--- src/rtl/mem_stage.sv ---
// mem_stage: EX->MEM pipeline register and data-memory access stage.
// Drives a req/addr_ok/data_ok bus and holds the front end until the transfer ends.
module mem_stage #(
  parameter int WB_CTRL_W = 13
) (
  input  logic                 clk,
  input  logic                 resetn,
  input  logic [31:0]          pc_i,
  input  logic [31:0]          inst_i,
  input  logic                 valid_i,
  input  logic [4:0]           mem_ctrl_i,
  input  logic [WB_CTRL_W-1:0] wb_ctrl_i,
  input  logic [31:0]          ALUOut_i,
  input  logic [31:0]          wdata_i,
  input  logic [4:0]           dest_i,
  output logic                 stall_o,
  output logic                 data_req,
  output logic                 data_wr,
  output logic [1:0]           data_size,
  output logic [31:0]          data_addr,
  output logic [3:0]           data_wstrb,
  output logic [31:0]          data_wdata,
  input  logic                 data_addr_ok,
  input  logic [31:0]          data_rdata,
  input  logic                 data_data_ok,
  output logic [31:0]          pc_o,
  output logic [31:0]          inst_o,
  output logic [WB_CTRL_W-1:0] wb_ctrl_o,
  output logic [31:0]          rdata_o,
  output logic [31:0]          ALUOut_o,
  output logic [4:0]           db_dest_o
);

  typedef enum logic [1:0] {
    IDLE,
    REQ,
    WAIT,
    DONE
  } state_t;

  state_t state;
  state_t state_nx;

  logic [31:0]          pc_q;
  logic [31:0]          inst_q;
  logic [31:0]          alu_q;
  logic [31:0]          wdata_q;
  logic [31:0]          rdata_raw;
  logic                 valid_q;
  logic [4:0]           mem_ctrl_q;
  logic [WB_CTRL_W-1:0] wb_ctrl_q;
  logic [4:0]           dest_q;

  logic       is_mem_i;
  logic       xfer_done;
  logic [1:0] a;
  logic [1:0] size_q;
  logic       uns_q;
  logic       rd_q;
  logic       wr_q;
  logic       sz_b;
  logic       sz_h;
  logic [7:0]  byte_sel;
  logic [15:0] half_sel;
  logic        ext;

  assign stall_o   = (state == REQ) | (state == WAIT);
  assign is_mem_i  = valid_i & (mem_ctrl_i[0] | mem_ctrl_i[1]);
  assign xfer_done = data_data_ok &
                     (((state == REQ) & data_addr_ok) | (state == WAIT));

  assign a      = alu_q[1:0];
  assign size_q = mem_ctrl_q[3:2];
  assign uns_q  = mem_ctrl_q[4];
  assign wr_q   = mem_ctrl_q[1];
  // Read+write together behaves as a store
  assign rd_q   = mem_ctrl_q[0] & ~mem_ctrl_q[1];
  assign sz_b   = (size_q == 2'd0);
  assign sz_h   = (size_q == 2'd1);

  always_ff @(posedge clk) begin
    if (!resetn) begin
      pc_q       <= '0;
      inst_q     <= '0;
      valid_q    <= 1'b0;
      mem_ctrl_q <= '0;
      wb_ctrl_q  <= '0;
      alu_q      <= '0;
      wdata_q    <= '0;
      dest_q     <= '0;
    end else if (!stall_o) begin
      pc_q       <= pc_i;
      inst_q     <= inst_i;
      valid_q    <= valid_i;
      mem_ctrl_q <= valid_i ? mem_ctrl_i : 5'd0;
      wb_ctrl_q  <= wb_ctrl_i;
      alu_q      <= ALUOut_i;
      wdata_q    <= wdata_i;
      dest_q     <= dest_i;
    end
  end

  always_ff @(posedge clk) begin
    if (!resetn) begin
      rdata_raw <= '0;
    end else if (xfer_done) begin
      rdata_raw <= data_rdata;
    end
  end

  always_ff @(posedge clk) begin
    if (!resetn) begin
      state <= IDLE;
    end else begin
      state <= state_nx;
    end
  end

  always_comb begin
    state_nx = state;
    unique case (state)
      IDLE, DONE: state_nx = is_mem_i ? REQ : IDLE;
      REQ: begin
        if (data_addr_ok) begin
          state_nx = data_data_ok ? DONE : WAIT;
        end
      end
      WAIT: begin
        if (data_data_ok) begin
          state_nx = DONE;
        end
      end
      default: state_nx = IDLE;
    endcase
  end

  assign data_req  = (state == REQ);
  assign data_wr   = wr_q;
  assign data_addr = alu_q;
  assign data_size = size_q[1] ? 2'd2 : size_q;

  always_comb begin
    data_wstrb = 4'h0;
    data_wdata = wdata_q;
    unique case (1'b1)
      sz_b: begin
        data_wdata = {4{wdata_q[7:0]}};
        if (wr_q) data_wstrb = 4'b0001 << a;
      end
      sz_h: begin
        data_wdata = {2{wdata_q[15:0]}};
        if (wr_q) data_wstrb = a[1] ? 4'b1100 : 4'b0011;
      end
      default: begin
        if (wr_q) data_wstrb = 4'hF;
      end
    endcase
  end

  assign byte_sel = rdata_raw[{a, 3'b000} +: 8];
  assign half_sel = a[1] ? rdata_raw[31:16] : rdata_raw[15:0];
  assign ext      = ~uns_q & (sz_b ? byte_sel[7] : half_sel[15]);

  always_comb begin
    rdata_o = rdata_raw;
    if (rd_q) begin
      unique case (1'b1)
        sz_b:    rdata_o = {{24{ext}}, byte_sel};
        sz_h:    rdata_o = {{16{ext}}, half_sel};
        default: rdata_o = rdata_raw;
      endcase
    end
  end

  // Bubble to WB while the transfer is still in flight
  assign wb_ctrl_o = (stall_o | ~valid_q) ? '0 : wb_ctrl_q;
  assign pc_o      = pc_q;
  assign inst_o    = inst_q;
  assign ALUOut_o  = alu_q;
  assign db_dest_o = dest_q;

endmodule

--- config.mk ---
export PLATFORM = ihp-sg13g2
export DESIGN_NAME = mem_stage
export DESIGN_NICKNAME = d
export VERILOG_FILES = /design/src/rtl/mem_stage.sv
export SDC_FILE = /design/constraint.sdc
export NUM_CORES = 1
export LEC_CHECK = 0
export BUFFER_PORTS_ARGS = -buffer_cell sg13g2_buf_2
export CAP_MARGIN = 5
export CORE_UTILIZATION = 46
export DETAILED_ROUTE_END_ITERATION = 8
export PLACE_DENSITY = 0.78
export SYNTH_ARGS = -nofsm -noshare
export SYNTH_HDL_FRONTEND = slang
export SYNTH_SLANG_ARGS = --single-unit
--- constraint.sdc ---
create_clock -name clk -period 0.9 [get_ports clk]
set_input_delay 0 -clock clk [delete_from_list [all_inputs] [get_ports clk]]
set_output_delay 0 -clock clk [all_outputs]
set_load 0.02 [all_outputs]
--- ihp-sg13g2_excerpts/config.mk ---
# Some lines of ihp-sg13g2/config.mk
# The design's config.mk overrides what is set with ?=.
export DONT_USE_CELLS += \
sg13g2_lgcp_1 \
sg13g2_sighold \
sg13g2_slgcp_1 \
sg13g2_dfrbp_2
export MIN_ROUTING_LAYER    ?= Metal2
export MAX_ROUTING_LAYER    ?= Metal5
--- ihp-sg13g2_excerpts/tech.lef ---
# Some lines of ihp-sg13g2/lef/sg13g2_tech.lef
LAYER Metal2
  TYPE ROUTING ;
  DIRECTION VERTICAL ;
  PITCH 0.48 ;
  WIDTH 0.20 ;
END Metal2
LAYER Metal3
  TYPE ROUTING ;
  DIRECTION HORIZONTAL ;
  PITCH 0.42 ;
  WIDTH 0.20 ;
END Metal3
LAYER Metal4
  TYPE ROUTING ;
  DIRECTION VERTICAL ;
  PITCH 0.48 ;
  WIDTH 0.20 ;
END Metal4
LAYER Metal5
  TYPE ROUTING ;
  DIRECTION HORIZONTAL ;
  PITCH 0.42 ;
  WIDTH 0.20 ;
END Metal5
# Some lines of ihp-sg13g2/lef/sg13g2_stdcell.lef
SITE CoreSite
  CLASS CORE ;
  SIZE 0.48 BY 3.78 ;
END CoreSite
--- ihp-sg13g2_excerpts/setRC.tcl ---
# Some lines of ihp-sg13g2/setRC.tcl
# Resistance in kohm and capacitance in pF, per um of wire. Final timing uses extracted values instead.
set_layer_rc -layer Metal2 -resistance 2.53519E-03 -capacitance 1.69121E-04
set_layer_rc -layer Metal3 -resistance 1.54329E-03 -capacitance 1.82832E-04
set_layer_rc -layer Metal4 -resistance 6.31424E-04 -capacitance 1.66454E-04
set_layer_rc -layer Metal5 -resistance 6.84051E-04 -capacitance 8.57431E-05
set_wire_rc -signal -resistance 2.07259E-03 -capacitance 1.73072E-04
set_wire_rc -clock -resistance 2.48603E-03 -capacitance 1.44812E-04
--- ihp-sg13g2_excerpts/cells.lib ---
/* An excerpt, not the whole library; the values are those that the flow read. It holds, for a
   selection of cell families, the type with the most instances after synthesis of the first run.
   Some cells of the worst setup path after layout of the first run are included. Delay tables are
   given for some arcs of that path, cut to the rows and columns near its slews and loads. Of an
   arc's conditions, only those that set its delay on the path are kept. Other cells, attributes and
   tables are omitted. */
/* ihp-sg13g2/lib/sg13g2_stdcell_typ_1p20V_25C.lib */
library (sg13g2_stdcell_typ_1p20V_25C) {
  delay_model : table_lookup;
  capacitive_load_unit (1,pf);
  leakage_power_unit : "1pW";
  time_unit : "1ns";
  voltage_unit : "1V";
  nom_temperature : 25;
  nom_voltage : 1.2;
  operating_conditions (sg13g2_stdcell_typ_1p20V_25C) {
    process : 1;
    temperature : 25;
    voltage : 1.2;
  }
  lu_table_template (TIMING_DELAY_7x7ds1) {
    variable_1 : input_net_transition;
    variable_2 : total_output_net_capacitance;
  }
  cell (sg13g2_a21oi_1) {
    area : 9.072;
    pin (Y) {
      direction : "output";
      function : "!((A1*A2)+B1)";
      timing () {
        related_pin : "B1";
        timing_sense : negative_unate;
        timing_type : combinational;
        when : "(A1 * !A2)";
        cell_fall (TIMING_DELAY_7x7ds1) {
          index_1 ("0.0186, 0.0966");
          index_2 ("0.001, 0.0234");
          values ( \
            "0.0222611, 0.0743531", \
            "0.0440485, 0.120523" \
          );
        }
      }
    }
    pin (A1) {
      direction : "input";
      capacitance : 0.00301392;
      rise_capacitance : 0.00298592;
      fall_capacitance : 0.00304192;
    }
    pin (A2) {
      direction : "input";
      capacitance : 0.00304949;
      rise_capacitance : 0.00309582;
      fall_capacitance : 0.00300316;
    }
    pin (B1) {
      direction : "input";
      capacitance : 0.00287829;
      rise_capacitance : 0.0029488;
      fall_capacitance : 0.00280779;
    }
  }
  cell (sg13g2_and2_1) {
    area : 9.072;
    cell_leakage_power : 137.61;
    pin (X) {
      direction : "output";
      function : "(A*B)";
    }
    pin (A) {
      direction : "input";
      capacitance : 0.00254256;
      rise_capacitance : 0.00254437;
      fall_capacitance : 0.00254074;
    }
    pin (B) {
      direction : "input";
      capacitance : 0.00253612;
      rise_capacitance : 0.0025895;
      fall_capacitance : 0.00248274;
    }
  }
  cell (sg13g2_buf_16) {
    area : 45.36;
    pin (X) {
      direction : "output";
      function : "A";
      timing () {
        related_pin : "A";
        timing_sense : positive_unate;
        timing_type : combinational;
        cell_fall (TIMING_DELAY_7x7ds1) {
          index_1 ("0.0186, 0.0966, 0.174");
          index_2 ("0.001, 0.3744");
          values ( \
            "0.0631229, 0.12956", \
            "0.100157, 0.167888", \
            "0.124746, 0.194519" \
          );
        }
      }
    }
    pin (A) {
      direction : "input";
      capacitance : 0.0170499;
      rise_capacitance : 0.0173358;
      fall_capacitance : 0.016764;
    }
  }
  cell (sg13g2_buf_2) {
    area : 9.072;
    pin (X) {
      direction : "output";
      function : "A";
      timing () {
        related_pin : "A";
        timing_sense : positive_unate;
        timing_type : combinational;
        cell_rise (TIMING_DELAY_7x7ds1) {
          index_1 ("0.0186, 0.0966, 0.174, 0.3294");
          index_2 ("0.001, 0.0468");
          values ( \
            "0.0560683, 0.126202", \
            "0.0935084, 0.164723", \
            "0.117733, 0.190429", \
            "0.152792, 0.229717" \
          );
        }
      }
    }
    pin (A) {
      direction : "input";
      capacitance : 0.00261926;
      rise_capacitance : 0.002663;
      fall_capacitance : 0.00257552;
    }
  }
  cell (sg13g2_dfrbpq_1) {
    area : 48.9888;
    cell_leakage_power : 510.516;
    pin (Q) {
      direction : "output";
      function : "IQ";
    }
    pin (CLK) {
      direction : "input";
      capacitance : 0.00276968;
      rise_capacitance : 0.00296935;
      fall_capacitance : 0.00253673;
    }
    pin (D) {
      direction : "input";
      capacitance : 0.00141962;
      rise_capacitance : 0.00140953;
      fall_capacitance : 0.00142972;
    }
    pin (RESET_B) {
      direction : "input";
      capacitance : 0.00508666;
      rise_capacitance : 0.00509659;
      fall_capacitance : 0.00507838;
    }
    ff (IQ,IQN) {
      clear : "RESET_B'";
      clocked_on : "CLK";
      next_state : "D";
    }
  }
  cell (sg13g2_dfrbpq_2) {
    area : 50.8032;
    pin (Q) {
      direction : "output";
      function : "IQ";
      timing () {
        related_pin : "CLK";
        timing_sense : non_unate;
        timing_type : rising_edge;
        cell_fall (TIMING_DELAY_7x7ds1) {
          index_1 ("0.0186, 0.0966");
          index_2 ("0.001, 0.0468");
          values ( \
            "0.166796, 0.229169", \
            "0.204373, 0.266674" \
          );
        }
      }
    }
    pin (CLK) {
      direction : "input";
      capacitance : 0.00277906;
      rise_capacitance : 0.00297907;
      fall_capacitance : 0.00254571;
    }
    pin (D) {
      direction : "input";
      capacitance : 0.00142328;
      rise_capacitance : 0.00141333;
      fall_capacitance : 0.00143324;
    }
    pin (RESET_B) {
      direction : "input";
      capacitance : 0.00513072;
      rise_capacitance : 0.00514108;
      fall_capacitance : 0.00512209;
    }
    ff (IQ,IQN) {
      clear : "RESET_B'";
      clocked_on : "CLK";
      next_state : "D";
    }
  }
  cell (sg13g2_mux2_1) {
    area : 18.144;
    cell_leakage_power : 246.339;
    pin (X) {
      direction : "output";
      function : "(!S*A0)+(S*A1)";
    }
    pin (A0) {
      direction : "input";
      capacitance : 0.00278055;
      rise_capacitance : 0.00282301;
      fall_capacitance : 0.00273808;
    }
    pin (A1) {
      direction : "input";
      capacitance : 0.00288461;
      rise_capacitance : 0.0029269;
      fall_capacitance : 0.00284232;
    }
    pin (S) {
      direction : "input";
      capacitance : 0.00505031;
      rise_capacitance : 0.00509659;
      fall_capacitance : 0.00500403;
    }
  }
  cell (sg13g2_nor2b_1) {
    area : 9.072;
    pin (Y) {
      direction : "output";
      function : "!(A+!B_N)";
      timing () {
        related_pin : "A";
        timing_sense : negative_unate;
        timing_type : combinational;
        cell_rise (TIMING_DELAY_7x7ds1) {
          index_1 ("0.0186, 0.0966");
          index_2 ("0.001, 0.0234, 0.039");
          values ( \
            "0.035322, 0.168088, 0.258256", \
            "0.0582541, 0.20336, 0.293643" \
          );
        }
      }
    }
    pin (A) {
      direction : "input";
      capacitance : 0.00292348;
      rise_capacitance : 0.00299738;
      fall_capacitance : 0.00284958;
    }
    pin (B_N) {
      direction : "input";
      capacitance : 0.00226593;
      rise_capacitance : 0.00229613;
      fall_capacitance : 0.00223574;
    }
  }
  cell (sg13g2_o21ai_1) {
    area : 9.072;
    cell_leakage_power : 126.64;
    pin (Y) {
      direction : "output";
      function : "!((A1+A2)*B1)";
      timing () {
        related_pin : "A2";
        timing_sense : negative_unate;
        timing_type : combinational;
        cell_rise (TIMING_DELAY_7x7ds1) {
          index_1 ("0.0966, 0.174");
          index_2 ("0.001, 0.0234");
          values ( \
            "0.0878974, 0.251992", \
            "0.108542, 0.286795" \
          );
        }
      }
    }
    pin (A1) {
      direction : "input";
      capacitance : 0.00337155;
      rise_capacitance : 0.00346418;
      fall_capacitance : 0.00327892;
    }
    pin (A2) {
      direction : "input";
      capacitance : 0.0033406;
      rise_capacitance : 0.00352754;
      fall_capacitance : 0.00315366;
    }
    pin (B1) {
      direction : "input";
      capacitance : 0.00320963;
      rise_capacitance : 0.00329962;
      fall_capacitance : 0.00311964;
    }
  }
}
### Cells and area after synthesis of the first run, for the excerpt's cell types

Cells by type
* dfrbpq_1: number 186, area of all instances 9111.9 um^2
* mux2_1: number 169, area of all instances 3066.3 um^2
* and2_1: number 168, area of all instances 1524.1 um^2
* o21ai_1: number 99, area of all instances 898.1 um^2
* a21oi_1: number 44, area of all instances 399.2 um^2
* nor2b_1: number 12, area of all instances 108.9 um^2
* buf_16: number 11, area of all instances 499.0 um^2
* buf_2: number 10, area of all instances 90.7 um^2
* types not in the excerpt (23): number 234, area of all instances 2351.2 um^2
* all cells: number 933, area of all instances 18049.3 um^2

### Slew, load and delay along the final worst setup path of the first run

Extracted parasitics: loads include the wires, and delays are computed at the effective capacitance, not at the whole load.

* kind: register -> output
* launch clock arrival: 0.3693 ns

Arc by arc
* dfrbpq_2: arc CLK -> Q, transitions rise -> fall, input wire delay 0.0000 ns, input slew 0.0307 ns, fanout 5, load 0.0415 pF, cell delay 0.2269 ns, output arrival 0.5962 ns
* buf_8: arc A -> X, transitions fall -> fall, input wire delay 0.0008 ns, input slew 0.0765 ns, fanout 2, load 0.0200 pF, cell delay 0.0974 ns, output arrival 0.6943 ns
* buf_8: arc A -> X, transitions fall -> fall, input wire delay 0.0002 ns, input slew 0.0247 ns, fanout 1, load 0.0091 pF, cell delay 0.0688 ns, output arrival 0.7633 ns
* buf_8: arc A -> X, transitions fall -> fall, input wire delay 0.0000 ns, input slew 0.0193 ns, fanout 1, load 0.0182 pF, cell delay 0.0694 ns, output arrival 0.8328 ns
* buf_16: arc A -> X, transitions fall -> fall, input wire delay 0.0002 ns, input slew 0.0222 ns, fanout 8, load 0.0630 pF, cell delay 0.0755 ns, output arrival 0.9085 ns
* buf_16: arc A -> X, transitions fall -> fall, input wire delay 0.0013 ns, input slew 0.0271 ns, fanout 8, load 0.0470 pF, cell delay 0.0752 ns, output arrival 0.9850 ns
* nor2b_1: arc A -> Y, transitions fall -> rise, input wire delay 0.0008 ns, input slew 0.0246 ns, fanout 1, load 0.0062 pF, cell delay 0.0680 ns, output arrival 1.0538 ns
* a21oi_1: arc B1 -> Y, transitions rise -> fall, input wire delay 0.0001 ns, input slew 0.0679 ns, fanout 1, load 0.0162 pF, cell delay 0.0816 ns, output arrival 1.1355 ns
* o21ai_1: arc A2 -> Y, transitions fall -> rise, input wire delay 0.0003 ns, input slew 0.1122 ns, fanout 1, load 0.0076 pF, cell delay 0.1412 ns, output arrival 1.2771 ns
* buf_2: arc A -> X, transitions rise -> rise, input wire delay 0.0001 ns, input slew 0.1174 ns, fanout 1, load 0.0234 pF, cell delay 0.1349 ns, output arrival 1.4121 ns

* data arrival time: 1.4124 ns
* required time: 0.9000 ns
* slack: -0.5124 ns

==> summary.md, run 1 <==
| Metric | Value |
|---|---|
| Buffers on Ports | `406` |
| DRC viols | `0` |
| Finished Cell Area | `31180 um^2` |
| Area growth from synthesis to layout | `72.76%` |
| Total Power | `27.91 mW` |
| GRT Total Usage | `0.1422` |
| Setup violations, final | `260` |
| HPWL Detailed | `36770 um` |
| Final Non-Filler Cells | `1870` |
| Max Slew Vio Count | `0` |
| Cell count after synthesis | `933` |
| Placed instance area | `23510 um^2` |
| Failing checks | `fanout limit, setup timing` |
| Required time worst endpoint | `0.90 ns` |
| Share of cells above drive strength 1 | `0.3503` |
| Longest Clk Path Bufs | `3` |
| Die height | `233.1 um` |
| WL final | `64440 um` |
| Crit. End Element | `output pin` |
| Metal4 WL post-DR | `5396 um` |
| Final net count | `2053` |
| Startpoint Class | `flip-flop` |
| Row cnt | `52` |
| Synth area leaders | `dfrbpq_1 (50%), mux2_1 (17%), and2_1 (8.4%)` |
| Routed Metal2 length | `33110 um` |
| Commonest non-fill, non-tap cell in the layout | `buf_2` |
| Number of max-cap violations | `0` |
| HP Class | `input port to flip-flop` |
| Initial DRC Count | `1036` |
| Most frequent cells in the layout | `buf_2 (394), dlygate4sd3_1 (192), tiehi (186)` |
| GRT overflow | `0` |
| RSZ-0062 raised after global routing | `true` |
| Power Density | `895.1 nW/um^2` |
| Wire length on Metal3 | `25930 um` |
| Synth Area per Inst | `19.35 um^2` |
| Filler cells | `1231` |
| Core area | `38870 um^2` |
| Largest net degree at the start of global routing | `17` |
| Diodes inserted | `0` |
| Setup Skew | `0.007357 ns` |
| First-pass GRT wire length | `87440 um` |
| Worst setup margin | `-0.5124 ns` |
| Leak Pwr | `897.3 nW` |
| Synth area leader | `dfrbpq_1` |
| Initial Util | `0.4643` |
| Clk root buf | `buf_8` |
| Crit-path max FO | `8` |
| GP Congestion | `0.6109` |
| Sequential element share of the synthesized area | `0.5048` |
| Max_slew headroom | `0.9195` |
| I/O Pins | `407` |
| Peak Freq | `708.0 MHz` |
| CTS Sinks | `186` |
| Post-synthesis cell area | `18050 um^2` |
| Post-layout min period | `1.412 ns` |
| Via density | `5.768` |
| Antenna-violating nets left | `0` |
| Max-fanout violation count | `1` |
| TNS Setup | `-65.56 ns` |
| Number of global-route vias before repair | `10737` |
| Yosys cell types | `31` |
| Area of the die | `54330 um^2` |
| Worst EP arrival | `1.41 ns` |
| Antenna violations before repair | `0` |
| Kind of critical path | `flip-flop to output pin` |
| CTS tree | `built` |
| Final Hold Fails | `0` |
| Clock transition at the registers of the reported paths | `0.03 ns` |
| Average wire per standard cell | `34.46 um` |
| Area of the multi-input gates | `7341 um^2` |
| Primary FF master, synth | `dfrbpq_1` |
| Die Span X | `233.1 um` |
| Measured slew at the worst slew-check pin | `0.2019 ns` |
| Num tapcells | `0` |
| Top-area cell type share of the netlist area | `0.5048` |
| Core Util, Final | `0.8022` |
| DR pass1 iterations | `5` |
| Via Count | `10786` |
| TritonCTS buffer count | `49` |
| Register area | `9126 um^2` |
| Dpl cells | `1563` |
| Crit share post-route | `1.569` |
| Latest clock arrival within the worst-skew pair | `0.37 ns` |
| VDD IR max | `18.78 mV` |
| Synth Register Bits | `186` |
| H-tree levels | `5` |
| Run status | `finished with violations` |
| YS warnings | `1` |
## through the flow
| stage | setup slack [ns] | hold slack, ns |
|---|---|---|
| floorplan | -0.1176 | 0.1615 |
| global route | -0.5939 | 0.2279 |
| CTS | -0.4543 | 0.2106 |
| detailed placement | -0.1913 | 0.2369 |
| global placement | -0.1688 | 0.2328 |
| finish | -0.5124 | 0.2429 |
## area by class of cell
class	instances	area share
inverters	30	0.005411
clock buffers	50	0.04847
tie cells	186	0.04329
multi-input cells	598	0.2354
clock inverters	6	0.001047
flip-flops and latches	186	0.2927
repair buffers	814	0.3737
## cell usage after synthesis, types with 2 or more instances
| master | count |
|---|---|
| mux2_1 | 169 |
| o21ai_1 | 99 |
| buf_16 | 11 |
| buf_2 | 10 |
| buf_8 | 17 |
| mux4_1 | 7 |
| buf_4 | 9 |
| nor2b_1 | 12 |
| dfrbpq_1 | 186 |
| nand3_1 | 2 |
| inv_1 | 29 |
| nand2_1 | 59 |
| a221oi_1 | 7 |
| a22oi_1 | 8 |
| buf_1 | 71 |
| and2_1 | 168 |
| nand2b_1 | 2 |
| nor2_1 | 10 |
| a21o_1 | 2 |
| a21oi_1 | 44 |
## per-layer routing
| metal | GRT usage | share of wire |
|---|---|---|
| Metal2 | 0.3607 | 0.51 |
| Metal3 | 0.2061 | 0.40 |
| Metal4 | 0.02093 | 0.084 |
| Metal5 | 0 | 0.00014 |
## repair_timing
| action | 4_1_cts | 5_1_grt |
|---|---|---|
| pin swaps | 36 | 61 |
| hold buffers | 192 | 0 |
| endpoints found under the setup margin | 266 | 267 |
| gates resized for setup | 132 | 147 |
| setup buffers | 34 | 39 |
| hold endpoints to repair | 185 | 0 |
## worst paths after layout
kind,to,slack [ns],start,cells past startpoint
setup / recovery,data_wdata[29],-0.51,mem_ctrl_q[2],9
hold / removal,rdata_raw[24],0.24,data_rdata[24],4
setup reg to reg,pc_o[28],-0.40,state[0],9
hold reg to reg,rdata_raw[0],0.33,rdata_raw[0],2
## flip-flops by register name, summed over array words and instances (netlist names)
register	count
pc_o	32
rdata_raw	32
wdata_q	32
inst_o	32
mem_ctrl_q	5
valid_q	1
ALUOut_o	32
state	2
db_dest_o	5
wb_ctrl_q	13
## critical path: stages, from the launching register on
cell and delay [ns]:
dfrbpq_2 0.23, buf_8 0.10, buf_8 0.07, buf_8 0.07
buf_16 0.08, buf_16 0.08, nor2b_1 0.07, a21oi_1 0.08
o21ai_1 0.14, buf_2 0.13
## cells by family (layout without fill, tap and decap cells)
group                     after synthesis  after routing  share of synthesized area
and+or+nand+nor                       260            260                     0.1250
DFF                                   186            186                     0.5048
buffers and inverters                 148            900                    0.09982
xor gates and xnor gates                1              1                  0.0008042
other                                   1            186                  0.0004021
muxes                                 176            176                     0.1847
AOI/OAI and AO/OA                     161            161                    0.08452
## power by group
group          switching (mW)  internal [mW]
sequential              0.407           12.1
clock                    2.85           5.31
combinational            2.84           4.41
total                    6.09           21.8
Note: power is estimated with default switching activity, not from simulation.
==> inputs of run 2 (changes only) <==
--- a/config.mk
+++ b/config.mk
@@ -7,9 +7,10 @@
 export LEC_CHECK = 0
 export BUFFER_PORTS_ARGS = -buffer_cell sg13g2_buf_2
 export CAP_MARGIN = 5
-export CORE_UTILIZATION = 46
+export CORE_UTILIZATION = 45
+export CTS_CLUSTER_DIAMETER = 200
 export DETAILED_ROUTE_END_ITERATION = 8
-export PLACE_DENSITY = 0.78
+export PLACE_DENSITY = 0.77
 export SYNTH_ARGS = -nofsm -noshare
 export SYNTH_HDL_FRONTEND = slang
 export SYNTH_SLANG_ARGS = --single-unit
==> run 2 against run 1 <==
The flow still finishes with violations (fanout limit, setup timing). Maximum frequency rose by 1.1%. Routed wire length fell by 6.3%. Critical path depth fell by 2. Clock skew rose by 0.0029 ns. Sequential power barely moved. Critical path type unchanged. Critical endpoint is now rdata_o[27].
==> summary.md, run 2 (synthesized netlist as in run 1, its figures left out) <==
| Metric | Value |
|---|---|
| Filler cells | `1359 (+10%)` |
| GRT Total Usage | `0.1354 (-0.006834)` |
| Commonest non-fill, non-tap cell in the layout | `buf_2` |
| Core area | `39250 um^2 (+0.97%)` |
| Cell Chain, Critical Path | `mux2_1 -> mux2_1 -> nand3_1 -> buf_4 -> buf_8 -> o21ai_1 -> buf_2` |
| Initial DRC Count | `940 (-9.3%)` |
| Latest clock arrival within the worst-skew pair | `0.38 ns (about the same)` |
| Peak per-stage delay on the critical path | `0.21 ns (-0.02 ns)` |
| Core Util, Final | `0.7706 (-0.03157)` |
| Num tapcells | `0 (unchanged)` |
| WL final | `60380 um (-6.3%)` |
| Hold WS | `0.06932 ns (-0.1736 ns)` |
| First-pass GRT wire length | `84250 um (-3.6%)` |
| Internal power | `21.26 mW (-2.5%)` |
| Sequential Power Share | `0.461 (+0.013)` |
| Final Hold Fails | `0 (unchanged)` |
| Switching Share | `0.2138 (-0.004577)` |
| Max-fanout violation count | `1 (unchanged)` |
| Antenna-violating nets left | `0 (unchanged)` |
| Final Non-Filler Cells | `1850 (-1.1%)` |
| Failing checks | `fanout limit, setup timing` |
| Die height | `235.3 um (+0.94%)` |
| Crit. End Element | `output pin` |
| Leak Pwr | `948.9 nW (+5.8%)` |
| Peak Freq | `715.9 MHz (+1.1%)` |
| Most frequent cells in the layout | `buf_2 (390), dlygate4sd3_1 (191), tiehi (186)` |
| Longest Clk Path Bufs | `3 (unchanged)` |
| Worst setup margin | `-0.4969 ns (+0.01546 ns)` |
| H-tree levels | `5 (unchanged)` |
| Worst EP arrival | `1.40 ns (about the same)` |
| HPWL Detailed | `36530 um (-0.66%)` |
| Via density | `5.621 (-2.6%)` |
| Die Span X | `235.3 um (+0.94%)` |
| Average wire per standard cell | `32.64 um (-5.3%)` |
| Power Density | `894.2 nW/um^2 (-0.10%)` |
| Combinational share of power | `0.241 (-0.019)` |
| CTS tree | `built` |
| Buffers on Ports | `406 (unchanged)` |
| Clock transition at the registers of the reported paths | `0.03 ns (about the same)` |
| Antenna violations before repair | `0 (unchanged)` |
| GP Congestion | `0.6147 (+0.62%)` |
| Area of the die | `55350 um^2 (+1.9%)` |
| Initial Util | `0.4599 (-0.004465)` |
| TritonCTS buffer count | `49 (unchanged)` |
| Setup violations, final | `264 (+1.5%)` |
| I/O Pins | `407 (unchanged)` |
| Measured slew at the worst slew-check pin | `0.2240 ns (+0.02207 ns)` |
| Max_slew headroom | `0.9107 (-0.008802)` |
| Setup Skew | `0.01021 ns (+0.002857 ns)` |
| Number of max-cap violations | `0 (unchanged)` |
| Largest net degree at the start of global routing | `17 (unchanged)` |
| Startpoint Class | `flip-flop` |
| GRT overflow | `0 (unchanged)` |
| Share of cells above drive strength 1 | `0.3324 (-0.01783)` |
| Run status | `finished with violations` |
| Power share of the clock group | `0.298 (+0.006)` |
| VDD IR max | `17.89 mV (-4.7%)` |
| Crit-path max FO | `8 (unchanged)` |
| Most frequent cell on the critical path | `mux2_1` |
| DRC viols | `0 (unchanged)` |
| Max Slew Vio Count | `0 (unchanged)` |
| Dpl cells | `1570 (+0.45%)` |
| DR pass1 iterations | `5 (unchanged)` |
| Post-layout min period | `1.397 ns (-0.01546 ns)` |
| Diodes inserted | `0 (unchanged)` |
| Clk root buf | `buf_8` |
| Final net count | `2034 (-0.93%)` |
| Hold depth | `4 (unchanged)` |
| Required time worst endpoint | `0.90 ns (about the same)` |
| Kind of critical path | `flip-flop to output pin` |
| FF-to-FF path depth | `11 (+2)` |
| HP Class | `input port to flip-flop` |
| Row cnt | `52 (unchanged)` |
| Via Count | `10398 (-3.6%)` |
| Area growth from synthesis to layout | `67.57%` |
| RSZ-0062 raised after global routing | `true` |
| Crit share post-route | `1.552 (-0.01718)` |
| Number of global-route vias before repair | `10269 (-4.4%)` |
| CTS Sinks | `186 (unchanged)` |
| Net Sw Power | `5.782 mW (-5.1%)` |
| CP max-delay cell | `dfrbpq_2` |
==> run 2: cell types whose count changed in the layout (fill, tap and decap cells not counted), sizes merged <==
| cell | previous run | this run |
|---|---|---|
| dlygate4sd3 | 192 | 191 |
| buf | 672 | 653 |
==> run 2: layer usage <==
| layer | GRT usage | vias up | wire, um |
|---|---|---|---|
| Metal1 | - | 4913 | - |
| Metal2 | 0.3478 | 4855 | 30980 |
| Metal3 | 0.1975 | 613 | 24610 |
| Metal4 | 0.01315 | 17 | 4704 |
| Metal5 | 0 | - | 96 |
==> run 2: path summary, 6_finish.rpt <==
kind,to,slack [ns],start
hold / removal,rdata_raw[6],0.07,data_data_ok
setup reg to reg,pc_o[28],-0.46,state[0]
hold reg to reg,rdata_raw[17],0.33,rdata_raw[17]
setup / recovery,rdata_o[27],-0.50,ALUOut_o[1]
==> run 2: repair_timing <==
item	CTS	global route
gates resized for setup	132	74
hold buffers	191	0
setup buffers	25	16
pin swaps	29	16
endpoints found under the setup margin	268	267
endpoints found under the hold margin	186	0
==> run 2: worst max-delay path: cells and delay by family (launching register included) <==
kind | cells | cell delay, ns
AOI/OAI and AO/OA | 1 | 0.06
buffers and inverters | 3 | 0.37
DFF | 1 | 0.21
muxes | 2 | 0.29
and+or+nand+nor | 1 | 0.10
==> run 2: cell type report <==
type                       instances  area, um^2  area share
inverter                          30       168.7    0.005579
multi-input combinational        598        7270      0.2404
clock inverter                     6       32.66    0.001080
timing repair buffer             795       10800      0.3570
sequential                       186        9121      0.3016
clock buffer                      49        1504     0.04973
tie                              186        1350     0.04463
==> run 2: power by group through the flow <==
stage | logic (mW) | clock network [mW] | registers, mW
global placement | 4.58 | 0 | 12.5
CTS | 5.79 | 8.00 | 12.4
finish | 6.51 | 8.07 | 12.5
floorplan | 3.01 | 0 | 12.6
global route | 6.80 | 8.47 | 12.5
detailed placement | 4.64 | 0 | 12.5
==> run 2: stage by stage <==
stage | power [mW] | cell area, um^2 | TNS (ns) | setup slack [ns]
detailed placement | 17.14 | 23420 | -21.62 | -0.1529
global route | 27.79 | 30250 | -90.80 | -0.5729
finish | 27.04 | 30250 | -71.40 | -0.4969
global placement | 17.06 | 23420 | -18.64 | -0.1323
CTS | 26.21 | 29530 | -72.55 | -0.4467
floorplan | 15.66 | 19430 | -11.72 | -0.1176
==> inputs of run 3 (changes only) <==
--- a/config.mk
+++ b/config.mk
@@ -7,10 +7,10 @@
 export LEC_CHECK = 0
 export BUFFER_PORTS_ARGS = -buffer_cell sg13g2_buf_2
 export CAP_MARGIN = 5
-export CORE_UTILIZATION = 45
+export CORE_UTILIZATION = 40
 export CTS_CLUSTER_DIAMETER = 200
 export DETAILED_ROUTE_END_ITERATION = 8
-export PLACE_DENSITY = 0.77
+export PLACE_DENSITY = 0.69
 export SYNTH_ARGS = -nofsm -noshare
 export SYNTH_HDL_FRONTEND = slang
 export SYNTH_SLANG_ARGS = --single-unit
==> run 3 against run 2 <==
The flow still finishes with violations (fanout limit, setup timing). Register-to-register slack improved by 0.05 ns. Global-route usage decreased by 1.8 points. Sequential cell count unchanged. Combinational power increased by 6.6%. Clock skew decreased by 0.0034 ns. Critical path depth increased by 1. Non-clock buffer count increased by 1. Via count decreased by 5.6%. Largest power group unchanged. Highest routed layer is now Metal4.
==> summary.md, run 3 (synthesized netlist as in run 1, its figures left out) <==
| Metric | Value |
|---|---|
| Run status | `finished with violations` |
| Failing checks | `fanout limit, setup timing` |
| Longest Clk Path Bufs | `3 (unchanged)` |
| Post-layout min period | `1.368 ns (-0.02877 ns)` |
| Latest clock arrival within the worst-skew pair | `0.37 ns (about the same)` |
| Antenna-violating nets left | `0 (unchanged)` |
| Max Slew Vio Count | `0 (unchanged)` |
| TritonCTS buffer count | `49 (unchanged)` |
| Row cnt | `55 (+5.8%)` |
| Initial Util | `0.4092 (-0.05066)` |
| Cell Chain, Critical Path | `xor2_1 -> buf_8 -> buf_16 -> buf_16 -> nor2_2 -> buf_8 -> and2_1 -> buf_2` |
| Dpl cells | `1571 (+0.064%)` |
| DRC viols | `0 (unchanged)` |
| Clk root buf | `buf_8` |
| Required time worst endpoint | `0.90 ns (about the same)` |
| Share of cells above drive strength 1 | `0.3656 (+0.03312)` |
| CTS Sinks | `186 (unchanged)` |
| Average wire per standard cell | `30.36 um (-7.0%)` |
| Die Span X | `247.4 um (+5.2%)` |
| Diodes inserted | `0 (unchanged)` |
| Number of max-cap violations | `0 (unchanged)` |
| Num tapcells | `0 (unchanged)` |
| Area of the die | `61220 um^2 (+11%)` |
| Peak per-stage delay on the critical path | `0.19 ns (-0.02 ns)` |
| Core area | `44110 um^2 (+12%)` |
| CP max-delay cell | `dfrbpq_2` |
| Startpoint Class | `flip-flop` |
| CTS tree | `built` |
| Routed Metal2 length | `29110 um (-6.0%)` |
| RSZ-0062 raised after global routing | `true` |
| Final net count | `2035 (+0.049%)` |
| Max_slew headroom | `0.8999 (-0.01078)` |
| Area growth from synthesis to layout | `71.42%` |
| Leak Pwr | `1199 nW (+26%)` |
| WL final | `56230 um (-6.9%)` |
| Buffers on Ports | `406 (unchanged)` |
| Clock transition at the registers of the reported paths | `0.03 ns (about the same)` |
| Worst setup margin | `-0.4682 ns (+0.02877 ns)` |
| Power Density | `886.1 nW/um^2 (-0.90%)` |
| Kind of critical path | `flip-flop to output pin` |
| First-pass GRT wire length | `80990 um (-3.9%)` |
| Commonest non-fill, non-tap cell in the layout | `buf_2` |
| Number of global-route vias before repair | `10130 (-1.4%)` |
| Measured slew at the worst slew-check pin | `0.2510 ns (+0.02702 ns)` |
| Antenna violations before repair | `0 (unchanged)` |
| Via density | `5.300 (-5.7%)` |
| GP Congestion | `0.6293 (+2.4%)` |
| Metal4 WL post-DR | `2169 um (-54%)` |
| Most frequent cells in the layout | `buf_2 (404), dlygate4sd3_1 (191), tiehi (186)` |
| GRT overflow | `0 (unchanged)` |
| Final Hold Fails | `0 (unchanged)` |
| Setup Skew | `0.006808 ns (-0.003406 ns)` |
| Max-fanout violation count | `1 (unchanged)` |
| Die height | `247.4 um (+5.2%)` |
| Worst EP arrival | `1.37 ns (-0.03 ns)` |
| Hold WS | `0.05454 ns (-0.01477 ns)` |
| Via Count | `9816 (-5.6%)` |
| DR pass1 iterations | `4 (-1)` |
| GRT Total Usage | `0.1169 (-0.01848)` |
| Filler cells | `1807 (+33%)` |
| Crit. End Element | `output pin` |
| Top layer in use | `Metal4` |
| Initial DRC Count | `562 (-40%)` |
| VDD IR max | `49.38 mV (+180%)` |
| Setup violations, final | `256 (-3.0%)` |
| I/O Pins | `407 (unchanged)` |
| Area of the multi-input gates | `7490 um^2 (+3.0%)` |
| Largest net degree at the start of global routing | `17 (unchanged)` |
| Register area | `9125 um^2 (about the same)` |
| HPWL Detailed | `37730 um (+3.3%)` |
| Crit share post-route | `1.520 (-0.03196)` |
| H-tree levels | `5 (unchanged)` |
| Final Non-Filler Cells | `1852 (+0.11%)` |
| Wire length on Metal3 | `24950 um (+1.4%)` |
| HP Class | `input port to flip-flop` |
| Peak Freq | `730.9 MHz (+2.1%)` |
| Crit-path max FO | `7 (-1)` |
[run 3: changes by cell type in the layout (fill, tap and decap cells not counted), sizes merged]
cell,delta
buf,+2
[run 3: per-layer routing]
layer	global-route usage	vias to the layer above
Metal2	0.2916	4614
Metal5	0	-
Metal1	-	4926
Metal3	0.1833	276
Metal4	0.004183	0
[run 3: critical path: cells and delay by family, from the launching register on]
| family | cells | cell delay [ns] |
|---|---|---|
| buffers and inverters | 5 | 0.48 |
| xor gates and xnor gates | 1 | 0.13 |
| DFF | 1 | 0.19 |
| and+or+nand+nor | 2 | 0.20 |
[run 3: stage by stage]
| stage | utilization | setup TNS [ns] | power [mW] | setup slack [ns] | cell area, um^2 |
|---|---|---|---|---|---|
| after global placement | 0.5323 | -24.18 | 17.16 | -0.1716 | 23480 |
| after global routing | 0.7015 | -85.28 | 28.32 | -0.5421 | 30940 |
| final | 0.7015 | -68.73 | 27.42 | -0.4682 | 30940 |
| after detailed placement | 0.5328 | -24.95 | 17.23 | -0.1836 | 23500 |
| after floorplan | - | -11.72 | 15.66 | -0.1176 | 19430 |
| after CTS | 0.6838 | -66.00 | 26.99 | -0.4685 | 30160 |
[run 3: worst paths after layout]
kind	slack, ns	depth (start not counted)	endpoint	from
worst min register to register	0.33	2	rdata_raw[22]	rdata_raw[22]
worst min-delay path	0.05	4	rdata_raw[31]	data_data_ok
worst max-delay path	-0.47	8	wb_ctrl_o[7]	state[0]
worst max register to register	-0.41	10	pc_o[21]	state[0]
[run 3: report_power, final]
group          switching (mW)  total, mW  internal, mW
logic                    2.67       6.94          4.27
clock network            2.71       8.02          5.31
registers               0.365       12.5          12.1
total                    5.74       27.4          21.7
[run 3: final cells by class]
cell class | count | share of cell area
sequential | 186 | 0.2949
inverter | 30 | 0.005454
tie | 186 | 0.04363
clock buffer | 50 | 0.04885
timing repair buffer | 796 | 0.3640
clock inverter | 6 | 0.001056
multi-input combinational | 598 | 0.2421
[run 3: what timing repair did]
action / CTS / global route
hold buffers: 191 / 0
pin swaps: 37 / 15
resized for setup: 164 / 103
endpoints found under the setup margin: 267 / 266
hold endpoints to repair: 185 / 0
setup buffers: 27 / 19
